`config.mk`:
```
export PLATFORM = asap7
export DESIGN_NAME = fetch_unit
export DESIGN_NICKNAME = d
export VERILOG_FILES = /design/src/rtl/fetch_unit.sv
export SDC_FILE = /design/constraint.sdc
export NUM_CORES = 1
export LEC_CHECK = 0
export ABC_AREA = 1
export BUFFER_PORTS_ARGS = -buffer_cell BUFx2_ASAP7_75t_R
export CAP_MARGIN = 40
export CORE_MARGIN = 1.5
export CORE_UTILIZATION = 45
export CORNER = TC
export CTS_CLUSTER_SIZE = 8
export DETAILED_ROUTE_END_ITERATION = 10
export PLACE_DENSITY = 0.73
export SYNTH_ARGS = -nofsm -noshare
export SYNTH_HDL_FRONTEND = slang
export SYNTH_SLANG_ARGS = --single-unit
```
`constraint.sdc`:
```
# times in ps, capacitances in fF
create_clock -name CLK -period 370 [get_ports CLK]
set_input_delay 0 -clock CLK [delete_from_list [all_inputs] [get_ports CLK]]
set_output_delay 0 -clock CLK [all_outputs]
set_load 5 [all_outputs]
```
`src/rtl/fetch_unit.sv`:
```
// Instruction-fetch stage: program counter, one-entry fetch buffer and instruction
// register, with a variable-latency program-memory read handshake and stall generation.
module fetch_unit #(
  parameter logic [7:0] RESET_PC = 8'h00,
  parameter logic [3:0] HALT_OP  = 4'b1111
) (
  input  logic       CLK,
  input  logic       CLB,
  input  logic       LoadIR,
  input  logic       IncPC,
  input  logic       LoadPC,
  input  logic       SelPC,
  input  logic [7:0] RegVal,
  output logic [7:0] MemAddr,
  output logic       MemRd,
  input  logic [7:0] MemData,
  input  logic       MemValid,
  output logic [3:0] Opcode,
  output logic [3:0] Imm,
  output logic [7:0] PC,
  output logic       Stall,
  output logic       Halted
);

  typedef enum logic [2:0] {S_EMPTY, S_REQ, S_FULL, S_WAITPC, S_HALT} state_t;

  state_t     state_q, state_d;
  logic       squash_q, squash_d;
  logic [7:0] pc_q, pc_d;
  logic [7:0] fb_q, fb_d;
  logic [7:0] ir_q, ir_d;
  logic [7:0] mem_addr_q, mem_addr_d;
  logic       mem_rd_q, mem_rd_d;

  logic       halted;
  logic       pc_upd;
  logic       bypass;
  logic       ir_load;
  logic [7:0] ir_src;

  always_comb begin
    halted  = (state_q == S_HALT);
    pc_upd  = (LoadPC | IncPC) & ~halted;
    bypass  = (state_q == S_REQ) & ~squash_q & MemValid;
    Stall   = LoadIR & ~((state_q == S_FULL) | bypass);
    ir_load = LoadIR & ~Stall;
    ir_src  = bypass ? MemData : fb_q;

    pc_d = pc_q;
    if (!halted) begin
      if (LoadPC)     pc_d = SelPC ? RegVal : {4'h0, ir_q[3:0]};
      else if (IncPC) pc_d = pc_q + 8'd1;
    end

    state_d  = state_q;
    squash_d = squash_q;
    fb_d     = fb_q;
    ir_d     = ir_q;

    case (state_q)
      S_EMPTY: state_d = S_REQ;
      S_REQ: begin
        if (MemValid) begin
          if (squash_q) begin
            squash_d = 1'b0;
            state_d  = S_EMPTY;
          end else if (LoadIR) begin
            // Bypassed word belongs to the old PC; a same-edge PC change refetches.
            state_d = pc_upd ? S_EMPTY : S_WAITPC;
          end else if (pc_upd) begin
            state_d = S_EMPTY;
          end else begin
            fb_d    = MemData;
            state_d = S_FULL;
          end
        end else if (pc_upd) begin
          squash_d = 1'b1;
        end
      end
      S_FULL: begin
        if (LoadIR)      state_d = pc_upd ? S_EMPTY : S_WAITPC;
        else if (pc_upd) state_d = S_EMPTY;
      end
      S_WAITPC: if (pc_upd) state_d = S_REQ;
      S_HALT:   state_d = S_HALT;
      default:  state_d = S_EMPTY;
    endcase

    if (ir_load) begin
      ir_d = ir_src;
      if (ir_src[7:4] == HALT_OP) state_d = S_HALT;
    end

    // Address is captured only on REQ entry and held until the completion edge.
    mem_rd_d   = (state_d == S_REQ);
    mem_addr_d = (state_d == S_REQ && state_q != S_REQ) ? pc_d : mem_addr_q;
  end

  always_ff @(posedge CLK or negedge CLB) begin
    if (!CLB) begin
      state_q    <= S_EMPTY;
      squash_q   <= 1'b0;
      pc_q       <= RESET_PC;
      fb_q       <= 8'h00;
      ir_q       <= 8'h00;
      mem_addr_q <= 8'h00;
      mem_rd_q   <= 1'b0;
    end else begin
      state_q    <= state_d;
      squash_q   <= squash_d;
      pc_q       <= pc_d;
      fb_q       <= fb_d;
      ir_q       <= ir_d;
      mem_addr_q <= mem_addr_d;
      mem_rd_q   <= mem_rd_d;
    end
  end

  assign MemAddr = mem_addr_q;
  assign MemRd   = mem_rd_q;
  assign Opcode  = ir_q[7:4];
  assign Imm     = ir_q[3:0];
  assign PC      = pc_q;
  assign Halted  = halted;

endmodule

```
==> results_tabular.tex, run 1 <==
\begin{tabular}{lr}
\hline
Metric & Value \\
\hline
\multicolumn{2}{l}{\textbf{STA}} \\
Clk\_skew & around 4.5 ps \\
Number of hold-slack violations in the final timing report & 0 \\
Setup TNS & 0 ps \\
Share of the cycle needed by the critical path after routing & between 80\% and 90\% \\
Final Slew Violations & 0 \\
RSZ-0062 raised after global routing & false \\
Count of endpoints failing setup in the final report & 0 \\
Max-slew headroom & about 46\% \\
Max Freq & roughly 3.1 GHz \\
Slew at the pin with the worst max-slew slack & roughly 170 ps \\
Worst hold margin & 1.547 ps \\
Setup slack after layout & 45.93 ps \\
Final critical-path required period & 324.1 ps \\
\multicolumn{2}{l}{\textbf{Finish}} \\
Fill count & about 390 \\
Fraction of final layout cells with drive strength greater than 1 & about 35\% \\
Post-route design area & approximately 42 um2 \\
Antenna diode count & 0 \\
Synth-to-layout area growth & 30.98\% \\
Filler-free cell count of the finished design & roughly 430 \\
Total Nets Final & 389 \\
\multicolumn{2}{l}{\textbf{CTS}} \\
Post\_cts resized & 0 \\
Number of H-tree levels & 2 \\
Insertion delay to the later sink of the worst-skew pair & 53 ps \\
CTS tree & built \\
Count of buffers added by post-CTS timing repair for setup & 0 \\
Clock tree root buffer cell & BUFx2\_ASAP7\_75t\_R \\
Hold\_buf cts & 37 \\
Clock transition at the registers of the reported paths & $\sim$34 ps \\
Clock buffers created by TritonCTS & 5 \\
Clk sinks & 37 \\
Maximum number of buffers from clock root to sink & 2 \\
\multicolumn{2}{l}{\textbf{Setup path}} \\
Crit Path Max Fanout & 16 \\
Crit path required time & a little over 400 ps \\
Critical path class & register to register \\
Data arrival time at the worst-slack endpoint & about 360 ps \\
Startpoint kind of the worst setup timing path & register \\
CP Capture Type & register \\
\multicolumn{2}{l}{\textbf{Drt}} \\
Number of detailed-route iterations in the first pass & 2 \\
Initial drt markers & 36 \\
DR WL/cell & 1.485 um \\
Detail-routed via count per cell & between 5 and 6 \\
DRC violations left & 0 \\
Number of nets still failing antenna checks after routing & 0 \\
Routed via count & between 2000 and 2500 \\
Aggregate routed wire length & 634 um \\
\multicolumn{2}{l}{\textbf{Logic synthesis}} \\
Synth top cells by count & 48 x INVx1\_ASAP7\_75t\_R, 37 x DFFASRHQNx1\_ASAP7\_75t\_R, 22 x NAND2x1\_ASAP7\_75t\_R \\
Cell area after synthesis & between 30 and 40 um2 \\
Distinct cells, synth & 26 \\
Cell type contributing the most total cell area after synthesis & DFFASRHQNx1\_ASAP7\_75t\_R \\
Number of warnings printed during yosys synthesis & 1 \\
Mean post-synth cell area & between 0.1 and 0.15 um2 \\
Sequential area share after synthesis & 43.26\% \\
Area share of the largest cell type after synthesis & 43.26\% \\
Main area contributors after synthesis & DFFASRHQNx1\_ASAP7\_75t\_R 43\%, INVx1\_ASAP7\_75t\_R 6.5\%, OAI21x1\_ASAP7\_75t\_R 6.1\% \\
Share of synthesized flip-flops with an asynchronous set or reset & 100.0\% \\
Most frequently used cell type in the post-synthesis netlist & INVx1\_ASAP7\_75t\_R \\
Primary FF master, synth & DFFASRHQNx1\_ASAP7\_75t\_R \\
Instance count of the mapped netlist & between 200 and 250 \\
Number of synthesized register bits & 37 \\
\multicolumn{2}{l}{\textbf{Floorplan}} \\
Area of the core region & between 60 and 70 um2 \\
Die width & roughly 11 um \\
Die Span Y & between 10 and 15 um \\
Overall die area & roughly 130 um2 \\
Count of boundary I/O pins & 50 \\
Initial Util & between 40\% and 50\% \\
Total number of placement rows & 30 \\
\multicolumn{2}{l}{\textbf{Place}} \\
Cell count after placement & roughly 380 \\
Count of buffers from port buffering & just under 50 \\
Detailed placer's ending HPWL & around 490 um \\
RD Place Congestion & 0.5377 \\
Pre-CTS setup slack & 68.98 ps \\
Post-placement cell area & slightly below 40 um2 \\
\multicolumn{2}{l}{\textbf{Global routing}} \\
Number of global-route vias before repair & between 2000 and 2500 \\
Wire length of the first global-routing pass & 1083 um \\
Aggregate global-route resource usage & between 6 and 7\% \\
Largest net degree at the start of global routing & 38 \\
Total gr overflow & 0 \\
\multicolumn{2}{l}{\textbf{Power}} \\
Leakage component of the power & about 0.028 uW \\
IR Drop Worst-Case VDD & about 0.0031 V \\
Power Density & around 14000 mW/mm2 \\
\multicolumn{2}{l}{\textbf{Flow run}} \\
Max-cap violation count & 0 \\
\multicolumn{2}{l}{\textbf{Min path}} \\
Class of the worst hold path & primary input to async pin \\
\multicolumn{2}{l}{\textbf{Outcome}} \\
Run status & complete, no violations \\
\hline
\end{tabular}
worst paths after layout:
path / startpoint / depth (start not counted) / to / slack (ps)
min: CLB / 3 / PC[5] / 2
max: state_q[0] / 7 / fb_q[1] / 46
max reg2reg: state_q[0] / 7 / fb_q[1] / 46
max in group asynchronous: CLB / 3 / fb_q[5] / 328
min reg2reg: ir_q[4] / 1 / ir_q[4] / 56
min in group CLK: LoadIR / 5 / ir_q[4] / 3
worst max-delay path, cell delays in order (launching register included):
cell and delay, ps:
DFFASRHQNx1_ASAP7_75t_R 78, INVx2_ASAP7_75t_R 21, AND3x4_ASAP7_75t_R 39, NAND2x2_ASAP7_75t_R 17
OR3x1_ASAP7_75t_R 78, NAND2x1_ASAP7_75t_R 29, OA21x2_ASAP7_75t_R 25, BUFx2_ASAP7_75t_R 18
layout by cell type (no fill, tap or decap):
master	instances
BUFx2_ASAP7_75t_R	93
INVx1_ASAP7_75t_R	48
DFFASRHQNx1_ASAP7_75t_R	37
TIEHIx1_ASAP7_75t_R	37
NAND2x1_ASAP7_75t_R	22
NOR2x1_ASAP7_75t_R	21
AO21x1_ASAP7_75t_R	20
OAI21x1_ASAP7_75t_R	17
AOI21x1_ASAP7_75t_R	15
OA21x2_ASAP7_75t_R	14
AND2x2_ASAP7_75t_R	7
NAND3x1_ASAP7_75t_R	5
OR3x1_ASAP7_75t_R	5
NAND2x2_ASAP7_75t_R	5
AOI211x1_ASAP7_75t_R	4
INVx2_ASAP7_75t_R	3
BUFx3_ASAP7_75t_R	3
AND3x1_ASAP7_75t_R	2
BUFx10_ASAP7_75t_R	2
AND3x4_ASAP7_75t_R	1
NOR3x1_ASAP7_75t_R	1
OAI22x1_ASAP7_75t_R	1
AO22x1_ASAP7_75t_R	1
NOR3x2_ASAP7_75t_R	1
AOI22x1_ASAP7_75t_R	1
NOR2x2_ASAP7_75t_R	1
logic make-up after synthesis:
logic type / Yosys count / share of synthesized area [%]
buffers and inverters: 58 / 9.263
other: 1 / 0.1349
AO/OA/AOI/OAI: 73 / 24.78
AND/OR/NAND/NOR: 71 / 22.57
flip-flops: 37 / 43.26
power breakdown:
group / total (uW) / internal [uW] / switching (uW) / leakage (uW)
Combinational: 329 / 128 / 200 / 0.0206
Sequential: 206 / 179 / 27.4 / 0.00655
Clock: 77.3 / 38.9 / 38.4 / 0.00102
metal layers:
layer	global-route usage, %	part of all wire (%)	routed length [um]
M2	13.98	39	250
M7	0	0	0
M3	11.50	48	303
M4	2.361	9.3	59
M5	1.665	3.3	21
M6	0	0	0
state kept, by name, summed over array words and instances, names as in the netlist:
register	flops
fb_q	8
MemRd	1
state_q	3
MemAddr	8
squash_q	1
PC	8
ir_q	8
cell type report:
type / count / area, um2 / area share, %
Sequential cell: 37 / 14.03 / 33.02
Multi-Input combinational cell: 144 / 15.35 / 36.15
Tap cell: 60 / 1.750 / 4.119
Timing Repair Buffer: 90 / 6.605 / 15.55
Inverter: 51 / 2.274 / 5.355
Tie cell: 37 / 1.618 / 3.811
Clock buffer: 8 / 0.8456 / 1.991
metrics by stage:
step / util, % / total power, uW
3_3_place_gp: 56.94 / 519.2
2_1_floorplan: - / 466.3
4_1_cts: 62.14 / 615.2
5_1_grt: 62.24 / 636.1
6_report: 62.24 / 612.1
3_5_place_dp: 56.94 / 522.1
Power figures use the tool's default switching activity.
==> inputs of run 2 (changes only) <==
CORE_UTILIZATION = 56   (was 45)
PLACE_DENSITY = 0.87   (was 0.73)
==> run 2 against run 1 <==
  * Clock power decreased by 15%
  * Highest routed layer unchanged
  * Global-route usage grew 1.6 points
  * Fmax up 2.6%
  * Critical path type unchanged
  * Largest cell class unchanged
==> results_tabular.tex, run 2 (synthesis gave the netlist of run 1 again) <==
\begin{tabular}{lr}
\hline
Metric & Value \\
\hline
\multicolumn{2}{l}{\textbf{Power}} \\
Leakage component of the power & 0.02824 uW (+0.10\%) \\
Portion of total power attributed to the clock network & 11.0\% (-1.6 points) \\
Switching fraction of total power & 44.91\% (+1.4 points) \\
IR Drop Worst-Case VDD & 0.003294 V (+7.5\%) \\
Power Density & 14110 mW/mm2 (-2.1\%) \\
Share of power burned in combinational logic & 54.4\% (+0.7 points) \\
Power Internal & 329.8 uW (-4.7\%) \\
Switching Power & 268.9 uW (+1.1\%) \\
Proportion of power drawn by flip-flops and latches & 34.6\% (+0.9 points) \\
\multicolumn{2}{l}{\textbf{CTS}} \\
Count of buffers added by post-CTS timing repair for setup & 0 (unchanged) \\
Clock tree root buffer cell & BUFx2\_ASAP7\_75t\_R \\
Clock buffers created by TritonCTS & 5 (unchanged) \\
Clock transition at the registers of the reported paths & 36 ps (+2 ps) \\
Number of H-tree levels & 2 (unchanged) \\
CTS tree & built \\
Insertion delay to the later sink of the worst-skew pair & 54 ps (about the same) \\
Maximum number of buffers from clock root to sink & 2 (unchanged) \\
Clk sinks & 37 (unchanged) \\
\multicolumn{2}{l}{\textbf{Setup path}} \\
Cells along the critical path & INVx2 > AND3x4 > NAND2x2 > OAI21x1 > NOR3x2 > NAND2x2 > NAND2x1 > NAND2x2 \\
Launch point of the worst reg-to-reg path & state\_q[0] \\
Capture point of the critical path & MemAddr[3] \\
Critical path's largest stage delay & 78 ps (about the same) \\
Cell type with the highest occurrence count on the critical path & NAND2x2\_ASAP7\_75t\_R \\
Source of the critical timing path & state\_q[0] \\
Crit path required time & 407 ps (about the same) \\
Slowest cell on the critical path & DFFASRHQNx1\_ASAP7\_75t\_R \\
Crit Path Max Fanout & 10 (-6) \\
CP Capture Type & register \\
Startpoint kind of the worst setup timing path & register \\
Terminus of the critical flop-to-flop path & MemAddr[3] \\
Reg2reg path depth & 8 (+1) \\
Data arrival time at the worst-slack endpoint & 352 ps (-9 ps) \\
Slack of the worst reg-to-reg path & 54 ps (+8 ps) \\
Critical path class & register to register \\
\multicolumn{2}{l}{\textbf{Global routing}} \\
Global routing M4 resource utilization & 2.669\% (+0.31 points) \\
Most crowded layer after global routing & M3 \\
Aggregate global-route resource usage & 7.629\% (+1.6 points) \\
Wire length of the first global-routing pass & 1104 um (+1.9\%) \\
Total gr overflow & 0 (unchanged) \\
Number of global-route vias before repair & 2386 (+0.29\%) \\
GR Layer Usage M3 & 16.26\% (+4.8 points) \\
Largest net degree at the start of global routing & 38 (unchanged) \\
M2 Resource Use GR & 15.73\% (+1.7 points) \\
\multicolumn{2}{l}{\textbf{Drt}} \\
Number of detailed-route iterations in the first pass & 3 (+1) \\
Number of nets still failing antenna checks after routing & 0 (unchanged) \\
M2 WL & 224 um (-10\%) \\
Routed via count & 2520 (+2.3\%) \\
Aggregate routed wire length & 668 um (+5.4\%) \\
DRC violations left & 0 (unchanged) \\
DR WL/cell & 1.572 um (+5.9\%) \\
DR WL M3 & 356 um (+17\%) \\
M4 wire length & 59 um (unchanged) \\
Detail-routed via count per cell & 5.929 (+2.8\%) \\
Initial drt markers & 38 (+5.6\%) \\
\multicolumn{2}{l}{\textbf{Place}} \\
RD Place Congestion & 0.5456 (+1.5\%) \\
Count of buffers from port buffering & 49 (unchanged) \\
Detailed placer's ending HPWL & 518 um (+5.3\%) \\
\multicolumn{2}{l}{\textbf{STA}} \\
Final Slew Violations & 0 (unchanged) \\
Setup TNS & 0 ps (unchanged) \\
Clk\_skew & 5.324 ps (+0.8212 ps) \\
Slew at the pin with the worst max-slew slack & 168.3 ps (-4.014 ps) \\
Share of the cycle needed by the critical path after routing & 85.36\% (-2.2 points) \\
Number of hold-slack violations in the final timing report & 0 (unchanged) \\
RSZ-0062 raised after global routing & false \\
Max Freq & 3.166 GHz (+2.6\%) \\
Max-slew headroom & 47.42\% (+1.3 points) \\
Final critical-path required period & 315.8 ps (-8.221 ps) \\
Count of endpoints failing setup in the final report & 0 (unchanged) \\
\multicolumn{2}{l}{\textbf{Floorplan}} \\
Die width & 10.61 um (-7.7\%) \\
Overall die area & 112.6 um2 (-15\%) \\
Area of the core region & 55.11 um2 (-19\%) \\
Total number of placement rows & 27 (-10\%) \\
Initial Util & 58.84\% (+11 points) \\
Count of boundary I/O pins & 50 (unchanged) \\
Die Span Y & 10.61 um (-7.7\%) \\
\multicolumn{2}{l}{\textbf{Finish}} \\
Antenna diode count & 0 (unchanged) \\
Fill count & 273 (-29\%) \\
Fraction of final layout cells with drive strength greater than 1 & 36.12\% (+0.70 points) \\
Total Nets Final & 393 (+1.0\%) \\
Most common cell after layout, fill and taps aside & BUFx2\_ASAP7\_75t\_R \\
Top library cells by usage in the layout, fill and taps aside & 96 x BUFx2\_ASAP7\_75t\_R, 48 x INVx1\_ASAP7\_75t\_R, 37 x DFFASRHQNx1\_ASAP7\_75t\_R, 37 x TIEHIx1\_ASAP7\_75t\_R, 22 x NAND2x1\_ASAP7\_75t\_R \\
Util after Layout & 77.01\% (+15 points) \\
Synth-to-layout area growth & 30.89\% (about the same) \\
\multicolumn{2}{l}{\textbf{Min path}} \\
Class of the worst hold path & primary input to register \\
\multicolumn{2}{l}{\textbf{Flow run}} \\
Max-cap violation count & 0 (unchanged) \\
\multicolumn{2}{l}{\textbf{Outcome}} \\
Run status & complete, no violations \\
\hline
\end{tabular}
[run 2: worst max-delay path, delay by kind of cell (launching register included)]
| family | cells | cell delay [ps] |
|---|---|---|
| AOI/OAI and AO/OA | 1 | 39 |
| DFF | 1 | 78 |
| and+or+nand+nor | 6 | 159 |
| buffers and inverters | 1 | 20 |
[run 2: final cells by class]
cell class	count	area [um2]	share of cell area, %
repair buffers	94	6.911	16.28
inverters	51	2.274	5.359
clock buffers	7	0.6124	1.443
tie cells	37	1.618	3.813
flip-flops and latches	37	14.03	33.05
well taps	54	1.575	3.710
multi-input cells	144	15.35	36.17
clock inverters	1	0.07290	0.1718
[run 2: power by group through the flow]
stage	clock [uW]	sequential, uW	combinational (uW)
after CTS	66.3	207	326
after global placement	0	210	310
after floorplan	0	207	259
after global routing	70.0	210	341
after detailed placement	0	211	313
final	65.7	207	326
[run 2: timing repair]
action	CTS	global route
hold buffers	33	8
endpoints found under the hold margin	66	8
gates resized for setup	0	0
setup endpoints to repair	0	0
[run 2: worst min path at each step]
stage / from / to / slack [ps] / cells past startpoint
floorplan: CLB / MemAddr[0] / -21 / 0
global placement: MemValid / squash_q / 18 / 2
detailed placement: MemValid / squash_q / 17 / 2
CTS: MemData[0] / fb_q[0] / 0.05 / 4
global route: RegVal[2] / PC[2] / 0.008 / 5
finish: RegVal[2] / PC[2] / 3 / 5
[run 2: routing by layer]
| metal | vias to the layer above | share of wire [%] |
|---|---|---|
| M1 | 977 | - |
| M2 | 1366 | 34 |
| M3 | 146 | 53 |
| M4 | 31 | 8.8 |
| M5 | 0 | 4.2 |
| M6 | 0 | 0 |
| M7 | - | 0 |
[run 2: through the flow]
stage	instances	hold WS [ps]	area [um2]	setup WS, ps	total power [uW]
2_1_floorplan	276	-21.16	34.00	71.57	466.3
3_3_place_gp	376	17.52	38.77	67.75	519.6
3_5_place_dp	376	17.37	38.77	61.14	524.6
4_1_cts	417	0.04825	41.86	54.20	599.2
5_1_grt	425	0.008132	42.44	42.64	620.9
6_report	425	2.504	42.44	54.15	598.8
==> inputs of run 3 (changes only) <==
ABC_AREA = unset   (was 1)
==> run 3 against run 2 <==
  * The run now ends with hold timing unresolved
  * Register-to-register slack got worse by 5 ps
  * Clock skew increased by 0.13 ps
  * Critical path depth decreased by 2
  * Setup slack got worse by 4.6 ps
  * Non-clock buffer count decreased by 15
  * Synthesized cell count decreased by 2.9%
  * Routed wire length decreased by 1.6%
  * Area after synthesis decreased by 2.4%
  * Final cell count decreased by 6.4%
  * Highest routed layer unchanged
==> results_tabular.tex, run 3 <==
\begin{tabular}{lr}
\hline
Metric & Value \\
\hline
\multicolumn{2}{l}{\textbf{Outcome}} \\
Run status & finished with violations \\
Failing checks & hold timing \\
\multicolumn{2}{l}{\textbf{Flow run}} \\
Max-cap violation count & 0 (unchanged) \\
\multicolumn{2}{l}{\textbf{Drt}} \\
Number of detailed-route iterations in the first pass & 4 (+1) \\
Initial drt markers & 32 (-16\%) \\
DR WL/cell & 1.651 um (+5.0\%) \\
Detail-routed via count per cell & 6.417 (+8.2\%) \\
Number of nets still failing antenna checks after routing & 0 (unchanged) \\
Aggregate routed wire length & 657 um (-1.6\%) \\
DRC violations left & 0 (unchanged) \\
Routed via count & 2554 (+1.3\%) \\
\multicolumn{2}{l}{\textbf{Logic synthesis}} \\
Mean post-synth cell area & 0.1358 um2 (+0.50\%) \\
Area share of the largest cell type after synthesis & 44.33\% (+1.1 points) \\
Number of warnings printed during yosys synthesis & 1 (unchanged) \\
Distinct cells, synth & 38 (+46\%) \\
Most frequently used cell type in the post-synthesis netlist & DFFASRHQNx1\_ASAP7\_75t\_R \\
Cell area after synthesis & 31.64 um2 (-2.4\%) \\
Instance count of the mapped netlist & 233 (-2.9\%) \\
Synth top cells by count & 37 x DFFASRHQNx1\_ASAP7\_75t\_R, 34 x INVx1\_ASAP7\_75t\_R, 32 x AO21x1\_ASAP7\_75t\_R \\
Share of synthesized flip-flops with an asynchronous set or reset & 100.0\% (unchanged) \\
Primary FF master, synth & DFFASRHQNx1\_ASAP7\_75t\_R \\
Sequential area share after synthesis & 44.33\% (+1.1 points) \\
Cell type contributing the most total cell area after synthesis & DFFASRHQNx1\_ASAP7\_75t\_R \\
Number of synthesized register bits & 37 (unchanged) \\
Main area contributors after synthesis & DFFASRHQNx1\_ASAP7\_75t\_R 44\%, AO21x1\_ASAP7\_75t\_R 8.8\%, OA21x2\_ASAP7\_75t\_R 7.1\% \\
\multicolumn{2}{l}{\textbf{Power}} \\
IR Drop Worst-Case VDD & 0.003235 V (-1.8\%) \\
Switching fraction of total power & 40.81\% (-4.1 points) \\
Proportion of power drawn by flip-flops and latches & 37.0\% (+2.4 points) \\
Switching Power & 246.7 uW (-8.3\%) \\
Power Density & 15010 mW/mm2 (+6.4\%) \\
Portion of total power attributed to the clock network & 10.2\% (-0.8 points) \\
Power Internal & 357.8 uW (+8.5\%) \\
Leakage component of the power & 0.02617 uW (-7.3\%) \\
Share of power burned in combinational logic & 52.8\% (-1.6 points) \\
\multicolumn{2}{l}{\textbf{Floorplan}} \\
Overall die area & 110.6 um2 (-1.7\%) \\
Die Span Y & 10.52 um (-0.88\%) \\
Count of boundary I/O pins & 50 (unchanged) \\
Initial Util & 58.24\% (-0.60 points) \\
Total number of placement rows & 27 (unchanged) \\
Die width & 10.52 um (-0.88\%) \\
Area of the core region & 54.33 um2 (-1.4\%) \\
\multicolumn{2}{l}{\textbf{Setup path}} \\
Crit path required time & 406 ps (about the same) \\
Critical path's largest stage delay & 86 ps (+8 ps) \\
Terminus of the critical flop-to-flop path & ir\_q[5] \\
Launch point of the worst reg-to-reg path & state\_q[1] \\
Data arrival time at the worst-slack endpoint & 356 ps (+4 ps) \\
Reg2reg path depth & 6 (-2) \\
Cells along the critical path & INVx3 > OR4x2 > AO21x1 > BUFx3 > NAND2x1 > OA21x2 \\
Slack of the worst reg-to-reg path & 50 ps (-5 ps) \\
Family with the most delay on the worst path & flip-flops \\
Critical path class & register to register \\
CP Capture Type & register \\
Buffer and inverter count on the worst path & 2 (+1) \\
Startpoint kind of the worst setup timing path & register \\
Slowest cell on the critical path & DFFASRHQNx1\_ASAP7\_75t\_R \\
Crit Path Max Fanout & 10 (unchanged) \\
\multicolumn{2}{l}{\textbf{CTS}} \\
Number of H-tree levels & 2 (unchanged) \\
Clock tree root buffer cell & BUFx2\_ASAP7\_75t\_R \\
Hold\_buf cts & 27 (-18\%) \\
Insertion delay to the later sink of the worst-skew pair & 53 ps (about the same) \\
Count of buffers added by post-CTS timing repair for setup & 0 (unchanged) \\
Clock transition at the registers of the reported paths & 35 ps (about the same) \\
CTS tree & built \\
Clock buffers created by TritonCTS & 5 (unchanged) \\
Post\_cts resized & 0 (unchanged) \\
Maximum number of buffers from clock root to sink & 2 (unchanged) \\
Clk sinks & 37 (unchanged) \\
\multicolumn{2}{l}{\textbf{Global routing}} \\
Largest net degree at the start of global routing & 38 (unchanged) \\
Total gr overflow & 0 (unchanged) \\
Number of global-route vias before repair & 2317 (-2.9\%) \\
Aggregate global-route resource usage & 7.287\% (-0.34 points) \\
Wire length of the first global-routing pass & 1052 um (-4.7\%) \\
\multicolumn{2}{l}{\textbf{Finish}} \\
Most common cell after layout, fill and taps aside & BUFx2\_ASAP7\_75t\_R \\
Total Nets Final & 367 (-6.6\%) \\
Fraction of final layout cells with drive strength greater than 1 & 39.24\% (+3.1 points) \\
Antenna diode count & 0 (unchanged) \\
Util after Layout & 74.15\% (-2.9 points) \\
Fill count & 300 (+9.9\%) \\
Synth-to-layout area growth & 27.33\% \\
Top library cells by usage in the layout, fill and taps aside & 84 x BUFx2\_ASAP7\_75t\_R, 37 x DFFASRHQNx1\_ASAP7\_75t\_R, 37 x TIEHIx1\_ASAP7\_75t\_R, 34 x INVx1\_ASAP7\_75t\_R, 32 x AO21x1\_ASAP7\_75t\_R \\
\multicolumn{2}{l}{\textbf{STA}} \\
Clk\_skew & 5.453 ps (+0.1295 ps) \\
Worst hold margin & -0.02871 ps (-2.532 ps) \\
Max Freq & 3.121 GHz (-1.4\%) \\
Max-slew headroom & 50.46\% (+3.0 points) \\
Final Slew Violations & 0 (unchanged) \\
Count of endpoints failing setup in the final report & 0 (unchanged) \\
Setup TNS & 0 ps (unchanged) \\
Number of hold-slack violations in the final timing report & 1 (+1) \\
RSZ-0062 raised after global routing & false \\
Final critical-path required period & 320.4 ps (+4.595 ps) \\
Share of the cycle needed by the critical path after routing & 86.61\% (+1.2 points) \\
Slew at the pin with the worst max-slew slack & 158.5 ps (-9.728 ps) \\
\multicolumn{2}{l}{\textbf{Min path}} \\
Class of the worst hold path & primary input to async pin \\
\multicolumn{2}{l}{\textbf{Place}} \\
RD Place Congestion & 0.5300 (-2.9\%) \\
Detailed placer's ending HPWL & 475.8 um (-8.1\%) \\
Count of buffers from port buffering & 49 (unchanged) \\
\hline
\end{tabular}
==> run 3: cell types whose count changed after synthesis, sizes merged, moves of 4 or more <==
| cell | before | now |
|---|---|---|
| OA21 | 14 | 22 |
| BUF | 7 | 11 |
| INV | 51 | 37 |
| NAND3 | 5 | 1 |
| AOI21 | 15 | 1 |
| OR4 | 0 | 8 |
| AO21 | 20 | 32 |
| NAND2 | 27 | 15 |
| AND4 | 0 | 5 |
| OAI21 | 17 | 3 |
==> run 3: worst min-delay path: stages <==
cell               delay, ps
BUFx2_ASAP7_75t_R         13
BUFx2_ASAP7_75t_R         16
BUFx2_ASAP7_75t_R         68
==> run 3: power groups by stage <==
stage,combinational [uW],sequential [uW],clock [uW]
2_1_floorplan,253,221,0
3_3_place_gp,302,226,0
3_5_place_dp,306,227,0
4_1_cts,319,223,61.9
5_1_grt,332,227,65.4
6_report,319,224,61.9
==> run 3: worst max path at each step <==
stage / from / endpoint / slack (ps) / cells past startpoint
finish: state_q[1] / ir_q[5] / 50 / 6
global route: state_q[1] / ir_q[5] / 41 / 6
CTS: state_q[1] / ir_q[5] / 51 / 6
detailed placement: state_q[1] / ir_q[5] / 59 / 6
global placement: state_q[1] / ir_q[4] / 67 / 6
floorplan: state_q[1] / ir_q[4] / 87 / 7
==> run 3: routing by layer <==
layer  global-route usage (%)  wire length [um]  up-vias
M6                          0                 0        0
M7                          0                 0        -
M4                      2.446                79       41
M3                      15.43               338      176
M5                      2.795                35        0
M1                          -                 -      971
M2                      14.69               203     1366
==> run 3: through the flow <==
stage / hold slack, ps / cells / setup WS (ps) / cell area (um2) / total power [uW]
floorplan: -21.16 / 269 / 87.00 / 33.21 / 473.8
global placement: 26.54 / 362 / 67.04 / 37.56 / 528.5
detailed placement: 26.33 / 362 / 59.25 / 37.56 / 532.7
CTS: 0.4902 / 396 / 51.11 / 40.14 / 604.3
global route: 0.7220 / 398 / 41.14 / 40.28 / 624.3
finish: -0.02871 / 398 / 49.56 / 40.28 / 604.6
==> run 3: cell families after synthesis <==
logic type | Yosys count | synth area share, %
buffers and inverters | 48 | 8.111
flip-flops | 37 | 44.33
AO/OA/AOI/OAI | 70 | 23.18
AND/OR/NAND/NOR | 77 | 24.24
other | 1 | 0.1382
==> run 3: area by class of cell <==
class / instances / area, um2 / share of cell area, %
clock buffers: 7 / 0.6124 / 1.520
inverters: 37 / 1.677 / 4.162
multi-input cells: 147 / 15.00 / 37.24
flip-flops and latches: 37 / 14.03 / 34.82
well taps: 54 / 1.575 / 3.909
tie cells: 37 / 1.618 / 4.017
repair buffers: 79 / 5.774 / 14.33
